<file path="src/rtl/matrix_pkg.sv">
// Shared definitions for the 2x2 matrix engine and its result collector.
package matrix_pkg;

   // Default element width of the C stream.
   localparam int DEF_DATA_W = 32;

   // Beats per C result burst; the compute stage's output counter uses the same value.
   localparam int C_BEATS = 4;

   // Result collector states.
   typedef enum logic [1:0] {
      ST_COLLECT = 2'd0,
      ST_DRAIN   = 2'd1,
      ST_HOLD    = 2'd2
   } collect_state_t;

endpackage

</file>
<file path="src/rtl/c_result_collector_if.sv">
// AXI-Stream style C result channel between the matrix engine and the collector.
interface c_result_collector_if #(
   parameter int DATA_W = 32
);
   logic [DATA_W-1:0] tdata;
   logic              tvalid;
   logic              tready;
   logic              tlast;

   modport master (output tdata, output tvalid, output tlast, input tready);
   modport slave  (input tdata, input tvalid, input tlast, output tready);
endinterface

</file>
<file path="src/rtl/c_result_collector.sv">
// Collects a 4-beat 2x2 C result burst, checks tlast framing and holds the
// result in a bank until software clears it. Back-pressures while holding.
module c_result_collector
   import matrix_pkg::*;
#(
   parameter int DATA_W    = DEF_DATA_W,
   parameter int NUM_BEATS = C_BEATS
) (
   input  logic              clk,
   input  logic              rst,
   c_result_collector_if.slave s_axis_c,
   input  logic              clear,
   input  logic [1:0]        rd_addr,
   output logic [DATA_W-1:0] rd_data,
   output logic              result_valid,
   output logic              err_early_last,
   output logic              err_missing_last,
   output logic              irq
);

   localparam logic [1:0] LAST_BEAT = 2'(NUM_BEATS - 1);

   collect_state_t    state_reg, state_next;
   logic [1:0]        beat_cnt_reg;
   logic [DATA_W-1:0] bank_reg [NUM_BEATS];
   logic [DATA_W-1:0] rd_data_reg;
   logic              result_valid_reg;
   logic              err_early_last_reg;
   logic              err_missing_last_reg;
   logic              irq_reg;

   logic hs;
   logic last_beat;
   logic in_collect;
   logic in_drain;
   logic bank_wr;
   logic good_commit;
   logic early_ev;
   logic missing_ev;

   // Handshake and framing decode shared by the FSM and datapath.
   always_comb begin
      hs          = s_axis_c.tvalid && s_axis_c.tready;
      last_beat   = (beat_cnt_reg == LAST_BEAT);
      in_collect  = (state_reg == ST_COLLECT);
      in_drain    = (state_reg == ST_DRAIN);
      // A beat arriving together with clear is dropped from the datapath.
      bank_wr     = in_collect && hs && !clear;
      good_commit = bank_wr && last_beat && s_axis_c.tlast;
      // Framing errors are flagged even when clear coincides, so set wins.
      early_ev    = in_collect && hs && s_axis_c.tlast && !last_beat;
      missing_ev  = in_collect && hs && last_beat && !s_axis_c.tlast;
   end

   // FSM state register.
   always_ff @(posedge clk or posedge rst) begin
      if (rst) state_reg <= ST_COLLECT;
      else     state_reg <= state_next;
   end

   // FSM next-state decode.
   always_comb begin
      state_next = state_reg;
      if (clear) begin
         state_next = ST_COLLECT;
      end else begin
         case (state_reg)
            ST_COLLECT: begin
               if (hs && last_beat) state_next = s_axis_c.tlast ? ST_HOLD : ST_DRAIN;
            end
            ST_DRAIN: begin
               if (hs && s_axis_c.tlast) state_next = ST_COLLECT;
            end
            ST_HOLD:  state_next = ST_HOLD;
            default:  state_next = ST_COLLECT;
         endcase
      end
   end

   // FSM outputs: ready depends only on the registered state.
   always_comb begin
      s_axis_c.tready = (state_reg != ST_HOLD);
   end

   // Beat counter: restarts on clear, on any tlast, and after the final beat.
   always_ff @(posedge clk or posedge rst) begin
      if (rst) begin
         beat_cnt_reg <= '0;
      end else if (clear) begin
         beat_cnt_reg <= '0;
      end else if (in_collect && hs) begin
         if (s_axis_c.tlast || last_beat) beat_cnt_reg <= '0;
         else                            beat_cnt_reg <= beat_cnt_reg + 2'd1;
      end else if (in_drain && hs && s_axis_c.tlast) begin
         beat_cnt_reg <= '0;
      end
   end

   // Result bank, one register per C element, written only while collecting.
   for (genvar gi = 0; gi < NUM_BEATS; gi++) begin : g_bank
      always_ff @(posedge clk or posedge rst) begin
         if (rst)                                       bank_reg[gi] <= '0;
         else if (bank_wr && beat_cnt_reg == 2'(gi))    bank_reg[gi] <= s_axis_c.tdata;
      end
   end

   // Registered read port, active in every state.
   always_ff @(posedge clk or posedge rst) begin
      if (rst) rd_data_reg <= '0;
      else     rd_data_reg <= bank_reg[rd_addr];
   end

   // Result status, commit interrupt and sticky framing errors.
   always_ff @(posedge clk or posedge rst) begin
      if (rst) begin
         result_valid_reg     <= 1'b0;
         irq_reg              <= 1'b0;
         err_early_last_reg   <= 1'b0;
         err_missing_last_reg <= 1'b0;
      end else begin
         irq_reg <= good_commit;
         if (good_commit)  result_valid_reg <= 1'b1;
         else if (clear)   result_valid_reg <= 1'b0;
         if (early_ev)     err_early_last_reg <= 1'b1;
         else if (clear)   err_early_last_reg <= 1'b0;
         if (missing_ev)   err_missing_last_reg <= 1'b1;
         else if (clear)   err_missing_last_reg <= 1'b0;
      end
   end

   assign rd_data          = rd_data_reg;
   assign result_valid     = result_valid_reg;
   assign err_early_last   = err_early_last_reg;
   assign err_missing_last = err_missing_last_reg;
   assign irq              = irq_reg;

endmodule

</file>
<file path="src/flat_wrapper.sv">
// flat-port wrapper written by rule: the top's interface ports become plain ports
module c_result_collector_flat import matrix_pkg::*;
#(
   parameter int DATA_W    = DEF_DATA_W,
   parameter int NUM_BEATS = C_BEATS
)
  (clk, rst, clear, rd_addr, rd_data, result_valid, err_early_last, err_missing_last, irq, s_axis_c_tdata, s_axis_c_tvalid, s_axis_c_tlast, s_axis_c_tready);
  c_result_collector_if #(.DATA_W(DATA_W)) s_axis_c_i ();
  input  logic clk;
  input  logic rst;
  input  logic clear;
  input  logic [1:0] rd_addr;
  output logic [DATA_W-1:0] rd_data;
  output logic result_valid;
  output logic err_early_last;
  output logic err_missing_last;
  output logic irq;
  input wire logic [$bits(s_axis_c_i.tdata)-1:0] s_axis_c_tdata;
  input wire logic [$bits(s_axis_c_i.tvalid)-1:0] s_axis_c_tvalid;
  input wire logic [$bits(s_axis_c_i.tlast)-1:0] s_axis_c_tlast;
  output wire logic [$bits(s_axis_c_i.tready)-1:0] s_axis_c_tready;
  assign s_axis_c_i.tdata = s_axis_c_tdata;
  assign s_axis_c_i.tvalid = s_axis_c_tvalid;
  assign s_axis_c_i.tlast = s_axis_c_tlast;
  assign s_axis_c_tready = s_axis_c_i.tready;
  c_result_collector #(.DATA_W(DATA_W), .NUM_BEATS(NUM_BEATS)) u_core (.clk(clk), .rst(rst), .s_axis_c(s_axis_c_i), .clear(clear), .rd_addr(rd_addr), .rd_data(rd_data), .result_valid(result_valid), .err_early_last(err_early_last), .err_missing_last(err_missing_last), .irq(irq));
endmodule
</file>
<file path="config.mk">
export PLATFORM = asap7
export DESIGN_NAME = c_result_collector_flat
export DESIGN_NICKNAME = d
export VERILOG_FILES = /design/src/rtl/matrix_pkg.sv /design/src/rtl/c_result_collector_if.sv /design/src/rtl/c_result_collector.sv /design/src/flat_wrapper.sv
export SDC_FILE = /design/constraint.sdc
export NUM_CORES = 1
export LEC_CHECK = 0
export BUFFER_PORTS_ARGS = -buffer_cell BUFx2_ASAP7_75t_R
export CAP_MARGIN = 20
export CORE_ASPECT_RATIO = 0.75
export CORE_MARGIN = 1.2
export CORE_UTILIZATION = 40
export CORNER = BC
export CTS_CLUSTER_DIAMETER = 20
export DETAILED_ROUTE_END_ITERATION = 7
export PLACE_DENSITY = 0.72
export RECOVER_POWER = 25
export REMOVE_ABC_BUFFERS = 1
export SETUP_SLACK_MARGIN = 5.0
export SLEW_MARGIN = 20
export SYNTH_ARGS = -nofsm -noshare
export SYNTH_HDL_FRONTEND = slang
export SYNTH_SLANG_ARGS = --single-unit
</file>
<file path="constraint.sdc">
# times in ps, capacitances in fF
create_clock -name clk -period 340 [get_ports clk]
set_input_delay 17 -clock clk [delete_from_list [all_inputs] [get_ports clk]]
set_output_delay 17 -clock clk [all_outputs]
set_load 3 [all_outputs]
</file>
==> results.toml, run 1 <==
[power_and_ir_drop]
pwr_density_cell_nw_per_um2 = 14400
power.switching_uw = 570
clkPwrFrac = 0.310
sw_frac_of_total = 0.277
internal_power_mw = 1.49
p_leak_nw = 69.5
combPwrFrac = 0.247
peakVddDrop_v = 0.00402
pwr-share-seq = 0.443

[finish]
layout_commonest_cell = "BUFx2"
fillers = 1533
diodes = 0
syn2layout_area_growth_pct = 22.8
layout_common_cells = "221 x BUFx2, 168 x DFFASRHQNx1, 168 x TIEHIx1"
largest_reg_flops = 128
drive_gt1_frac = 0.401
fin_nets = 1175

[die]
row_count = 54
initial_utilization = 0.407
fp.dieArea_um2 = 379
pin_count = 76
die_h_um = 17.2
core_um2 = 286
die_w_um = 22.1

[route]
postRouteAntennaNets = 0
wl_per_cell_um = 1.75
dr.pass1.iters = 3
via_per_inst = 6.22
via_count = 7784
drt-total-wl_um = 2190
wl_m3_um = 1080
drc = 0
first_iter_violations = 151
wl_m4_um = 170
wl_m2_um = 896

[global_routing]
grt_overflow = 0
grt_pass1_wl_um = 3610
gr-max-usage-layer = "M2"
use_m4 = 0.0213
use_m2 = 0.176
grtUsageTotal = 0.0724
grt_max_degree = 66
grt_pass1_vias = 7442
m3_usage = 0.143

[yosys]
syn_area_per_cell_um2 = 0.151
seq_area_frac_synth = 0.547
synth_seq_cells = 168
yosysWarnings = 1
synth_cell_types = 24
syn-cell-area_um2 = 116
syn_inst = 770

[worst_setup_path]
critPathRequiredTime_ps = 387
crit_arrival_ps = 314
start_kind = "flip-flop"
crit_path_cell_trace = "NAND2x2, OR5x2, BUFx3, NAND2x1, OA21x2, BUFx2"
worstSetupPathType = "reg -> reg"
r2r_start = "u_core.state_reg[0]$_DFFE_PP0P_"
crit_path_end_kind = "flip-flop"
slowest_delay_ps = 66
cp-startpoint = "u_core.state_reg[0]$_DFFE_PP0P_"
path_max_fanout = 24
cpMaxStageDelayCell = "OR5x2"

[clock_network]
insertion_delay_ps = 63
clock-sinks = 168
htreeDepth = 4
cts_buffer_depth = 2
clkTransAtPathRegs_ps = 13
cts_setup_buffers = 0
tritoncts = "built"
cts-root-buf = "BUFx4"
cts_buffers = 17
postCtsResizedCells = 0

[placed_design]
hpwl_um = 1360
gp_congestion = 0.533
portBuffers = 75
pre_cts_ws_ps = 93.6

[outcome]
violations = "capacitance limit, slew limit"
status = "complete, but fails checks"

[sta]
worstMarginPinSlew_ps = 340
period_share = 0.784
slew-limit-headroom = -0.0617
finalSetupTns_ps = 0
rsz0062_at_grt = "no"
slew_viol_final = 53
holdWs_ps = 5.69
hold_violations = 0
finClkSkew_ps = 4.62
min_period_ps = 267
setup_ws_ps = 73.4
setup_viol = 0
fmax_mhz = 3750

[hold_path]
hp-class = "in -> reg"
hold_start = "s_axis_c_tvalid"

[run]
maxCapViolations = 1
[metrics by stage]
stage,instances,util,cell area [µm²],total power [mW]
2_1_floorplan,887,-,118,1.29
3_3_place_gp,1082,0.447,128,1.37
3_5_place_dp,1082,0.447,128,1.37
4_1_cts,1252,0.500,143,2.06
5_1_grt,1252,0.500,143,2.12
6_report,1252,0.500,143,2.06
[cell families (layout without fill, tap and decap cells)]
kind of cell / Yosys count / after routing / synth area share
AND/OR/NAND/NOR: 209 / 209 / 0.159
other: 1 / 168 / 0.000376
buffers and inverters: 158 / 365 / 0.0911
AO/OA/AOI/OAI: 234 / 234 / 0.202
flip-flops: 168 / 168 / 0.547
[cells in the mapped netlist]
cell type	n	area share
DFFASRHQNx1	168	0.55
NAND2x1	130	0.098
OA21x2	130	0.11
INVx1	107	0.040
AO21x1	66	0.050
NOR2x1	33	0.025
OR2x2	33	0.025
OA211x2	32	0.032
BUFx2	22	0.014
BUFx3	15	0.011
BUFx12f	9	0.020
BUFx6f	4	0.0050
OR5x1	4	0.0040
OAI21x1	3	0.0030
OR4x1	3	0.0026
AND2x2	2	0.0015
AND3x1	2	0.0015
AND4x1	1	0.00088
AO22x1	1	0.0011
AO32x1	1	0.0010
AOI21x1	1	0.0010
INVx2	1	0.00050
NAND2x2	1	0.0013
TIEHIx1	1	0.00038
[power by group through the flow]
stage          combinational (mW)  clock [mW]  sequential (mW)
3_5_place_dp                0.447           0            0.925
4_1_cts                     0.508       0.642            0.913
3_3_place_gp                0.443           0            0.925
6_report                    0.509       0.638            0.913
2_1_floorplan               0.366           0            0.924
5_1_grt                     0.536       0.665            0.920
[cell type report]
| type | count | area, µm² | area share |
|---|---|---|---|
| tap | 108 | 3.15 | 0.0220 |
| multi-input combinational | 443 | 42.0 | 0.294 |
| clock buffer | 25 | 4.64 | 0.0325 |
| timing repair buffer | 230 | 17.1 | 0.120 |
| inverter | 108 | 4.74 | 0.0332 |
| clock inverter | 2 | 0.146 | 0.00102 |
| sequential | 168 | 63.7 | 0.446 |
| tie | 168 | 7.35 | 0.0514 |
[worst paths after layout]
kind | cells after the start | endpoint | slack, ps
max in group asynchronous | 5 | u_core.rd_data[17]$_DFF_PP0_ | 124
setup / recovery | 6 | u_core.bank_reg[49]$_DFFE_PP0P_ | 73
min in group asynchronous | 4 | u_core.bank_reg[19]$_DFFE_PP0P_ | 60
hold reg to reg | 2 | u_core.err_early_last$_DFFE_PP0P_ | 48
hold / removal | 5 | u_core.state_reg[0]$_DFFE_PP0P_ | 6
setup reg to reg | 6 | u_core.bank_reg[49]$_DFFE_PP0P_ | 73
[critical path, delay by kind of cell (launching register included)]
kind / cells / cell delay, ps
AO/OA/AOI/OAI: 1 / 17
buffers and inverters: 2 / 57
flip-flops: 1 / 64
AND/OR/NAND/NOR: 3 / 98
[metal layers]
metal,vias to the layer above,share of wire
M1,3012,-
M2,4369,0.41
M3,348,0.49
M4,55,0.078
M5,0,0.020
M6,0,0
M7,-,0
[timing repair]
| action | 4_1_cts | 5_1_grt |
|---|---|---|
| hold buffers | 143 | 0 |
| endpoints found under the hold margin | 185 | 0 |
| endpoints found under the setup margin | 0 | 0 |
No activity file was read; power rests on OpenSTA's default activity.
==> run 2: changes to the inputs <==
--- a/config.mk
+++ b/config.mk
@@ -13,7 +13,7 @@
 export CORNER = BC
 export CTS_CLUSTER_DIAMETER = 20
 export DETAILED_ROUTE_END_ITERATION = 7
-export PLACE_DENSITY = 0.72
+export PLACE_DENSITY = 0.7
 export RECOVER_POWER = 25
 export REMOVE_ABC_BUFFERS = 1
 export SETUP_SLACK_MARGIN = 5.0
==> constraint.sdc (replaced) <==
# times in ps, capacitances in fF
create_clock -name clk -period 270 [get_ports clk]
set_input_delay 13.5 -clock clk [delete_from_list [all_inputs] [get_ports clk]]
set_output_delay 13.5 -clock clk [all_outputs]
set_load 3 [all_outputs]
==> run 2 against run 1 <==
Net effect: the flow now finishes without violations; critical path depth stayed put; count of clock-buffer cells in the layout is 4 lower; clock skew decreased by 0.086 ps; maximum frequency up 7.0%; largest cell class unchanged; sequential power up 25%; combinational power grew 28%; non-clock buffer count rose by 10; register-to-register slack got worse by 53 ps; flip-flop and latch count unchanged; critical endpoint is now u_core.bank_reg[60]$_DFFE_PP0P_; clock power is 30% higher; sequential share of layout area fell by 0.52 points.
==> results.toml, run 2 (synthesis results as in run 1) <==
[sta]
rsz0062_at_grt = "no"
setup_viol = 0
hold_violations = 0
period_share = 0.923
worstMarginPinSlew_ps = 164
finClkSkew_ps = 4.54
min_period_ps = 249
slew_viol_final = 0
slew-limit-headroom = 0.487
fmax_mhz = 4010

[route]
via_count = 8066
drt-total-wl_um = 2230
wl_per_cell_um = 1.76
postRouteAntennaNets = 0
via_per_inst = 6.37
drc = 0
first_iter_violations = 285
dr.pass1.iters = 4

[clock_network]
htreeDepth = 4
cts_setup_buffers = 0
tritoncts = "built"
clock-sinks = 168
cts-root-buf = "BUFx4"
cts_buffers = 17
clkTransAtPathRegs_ps = 15
postCtsResizedCells = 0
cts_buffer_depth = 2
insertion_delay_ps = 64

[finish]
fin_nets = 1185
layout_commonest_cell = "BUFx2"
syn2layout_area_growth_pct = 24.3
fin_area_um2 = 145
fillers = 1503
multiInputGateArea_um2 = 42.0
largest_reg_flops = 128
fin_cells = 1267
drive_gt1_frac = 0.409
register_area_um2 = 63.7
diodes = 0
layout_common_cells = "229 x BUFx2, 168 x DFFASRHQNx1, 168 x TIEHIx1"

[die]
row_count = 54
fp.dieArea_um2 = 379
pin_count = 76
die_h_um = 17.2
die_w_um = 22.1
initial_utilization = 0.407
core_um2 = 286

[hold_path]
hp-class = "in -> reg"
hold_path_depth = 5
min_delay_worst_endpoint = "u_core.bank_reg[101]$_DFFE_PP0P_"
hold_start = "s_axis_c_tdata[5]"

[global_routing]
grt_max_degree = 65
grt_pass1_wl_um = 3690
grtUsageTotal = 0.0740
grt_pass1_vias = 7550
grt_overflow = 0

[worst_setup_path]
r2r_cells = 6
r2r_slack_ps = 21
path_max_fanout = 64
crit_arrival_ps = 298
critPathRequiredTime_ps = 318
start_kind = "flip-flop"
worstSetupPathType = "reg -> reg"
crit_path_end_kind = "flip-flop"
r2r-end = "u_core.bank_reg[60]$_DFFE_PP0P_"
r2r_start = "u_core.state_reg[0]$_DFFE_PP0P_"

[placed_design]
gp_congestion = 0.536
portBuffers = 75
dp_cells = 1087
hpwl_um = 1380
post_dp_cell_area_um2 = 128

[power_and_ir_drop]
power.switching_uw = 782
clkPwrFrac = 0.316
sw_frac_of_total = 0.298
internal_power_mw = 1.84
pwr_density_cell_nw_per_um2 = 18200
combPwrFrac = 0.247
peakVddDrop_v = 0.00619
pwr-share-seq = 0.436
p_leak_nw = 70.4

[outcome]
status = "finished, final reports clean"

[run]
maxCapViolations = 0
-- run 2: cell types whose count changed in the layout (fill, tap and decap cells not counted), sizes merged --
cell     delta
INV         +7
BUF         +6
CKINVDC     +2
-- run 2: power by group through the flow --
| stage | clock [mW] | sequential (mW) | combinational, mW |
|---|---|---|---|
| after floorplan | 0 | 1.16 | 0.461 |
| after detailed placement | 0 | 1.16 | 0.567 |
| after CTS | 0.838 | 1.15 | 0.650 |
| final | 0.830 | 1.14 | 0.649 |
| after global routing | 0.867 | 1.15 | 0.684 |
| after global placement | 0 | 1.16 | 0.562 |
-- run 2: worst max path at each step --
stage                                         start                               end  slack, ps  cells past startpoint
detailed placement  u_core.state_reg[0]$_DFFE_PP0P_  u_core.bank_reg[102]$_DFFE_PP0P_         45                      5
floorplan                                       rst    u_core.bank_reg[0]$_DFFE_PP0P_        -59                      1
CTS                 u_core.state_reg[0]$_DFFE_PP0P_  u_core.bank_reg[111]$_DFFE_PP0P_         29                      6
global route        u_core.state_reg[0]$_DFFE_PP0P_  u_core.bank_reg[111]$_DFFE_PP0P_         17                      6
global placement    u_core.state_reg[0]$_DFFE_PP0P_  u_core.bank_reg[105]$_DFFE_PP0P_         50                      5
finish              u_core.state_reg[0]$_DFFE_PP0P_   u_core.bank_reg[60]$_DFFE_PP0P_         21                      6
-- run 2: critical path: stages (launching register included) --
cell         delay, ps
DFFASRHQNx1         65
NAND2x2             18
OR5x2               42
BUFx6f              28
NAND2x1             22
OA21x2              18
BUFx2               13
-- run 2: metrics by stage --
| step | power, mW | setup TNS, ps | hold slack (ps) | setup WS [ps] | utilization |
|---|---|---|---|---|---|
| 6_report | 2.62 | 0 | 2.89 | 20.8 | 0.506 |
| 5_1_grt | 2.71 | 0 | 0.763 | 17.4 | 0.506 |
| 4_1_cts | 2.63 | 0 | 1.47 | 28.7 | 0.506 |
| 3_5_place_dp | 1.73 | 0 | 30.0 | 44.6 | 0.449 |
| 3_3_place_gp | 1.73 | 0 | 29.8 | 49.5 | 0.449 |
| 2_1_floorplan | 1.62 | -13877 | 7.53 | -59.5 | - |
-- run 2: repair_timing --
| item | 4_1_cts | 5_1_grt |
|---|---|---|
| endpoints found under the hold margin | 175 | 0 |
| setup endpoints to repair | 0 | 0 |
| hold buffers | 148 | 0 |
-- run 2: cell type report --
type                       count  area share
sequential                   168       0.441
inverter                     108      0.0328
timing repair buffer         240       0.125
tap                          108      0.0218
multi-input combinational    443       0.291
clock inverter                11      0.0102
tie                          168      0.0508
clock buffer                  21      0.0278
-- run 2: routing by layer --
layer  global-route usage  routed length, µm  vias to the layer above
M1                      -                  -                     3037
M3                  0.139               1050                      422
M2                  0.189                931                     4551
M5                 0.0157                 45                        0
M7                      0                  0                        -
M6                      0                  0                        0
M4                 0.0211                205                       56
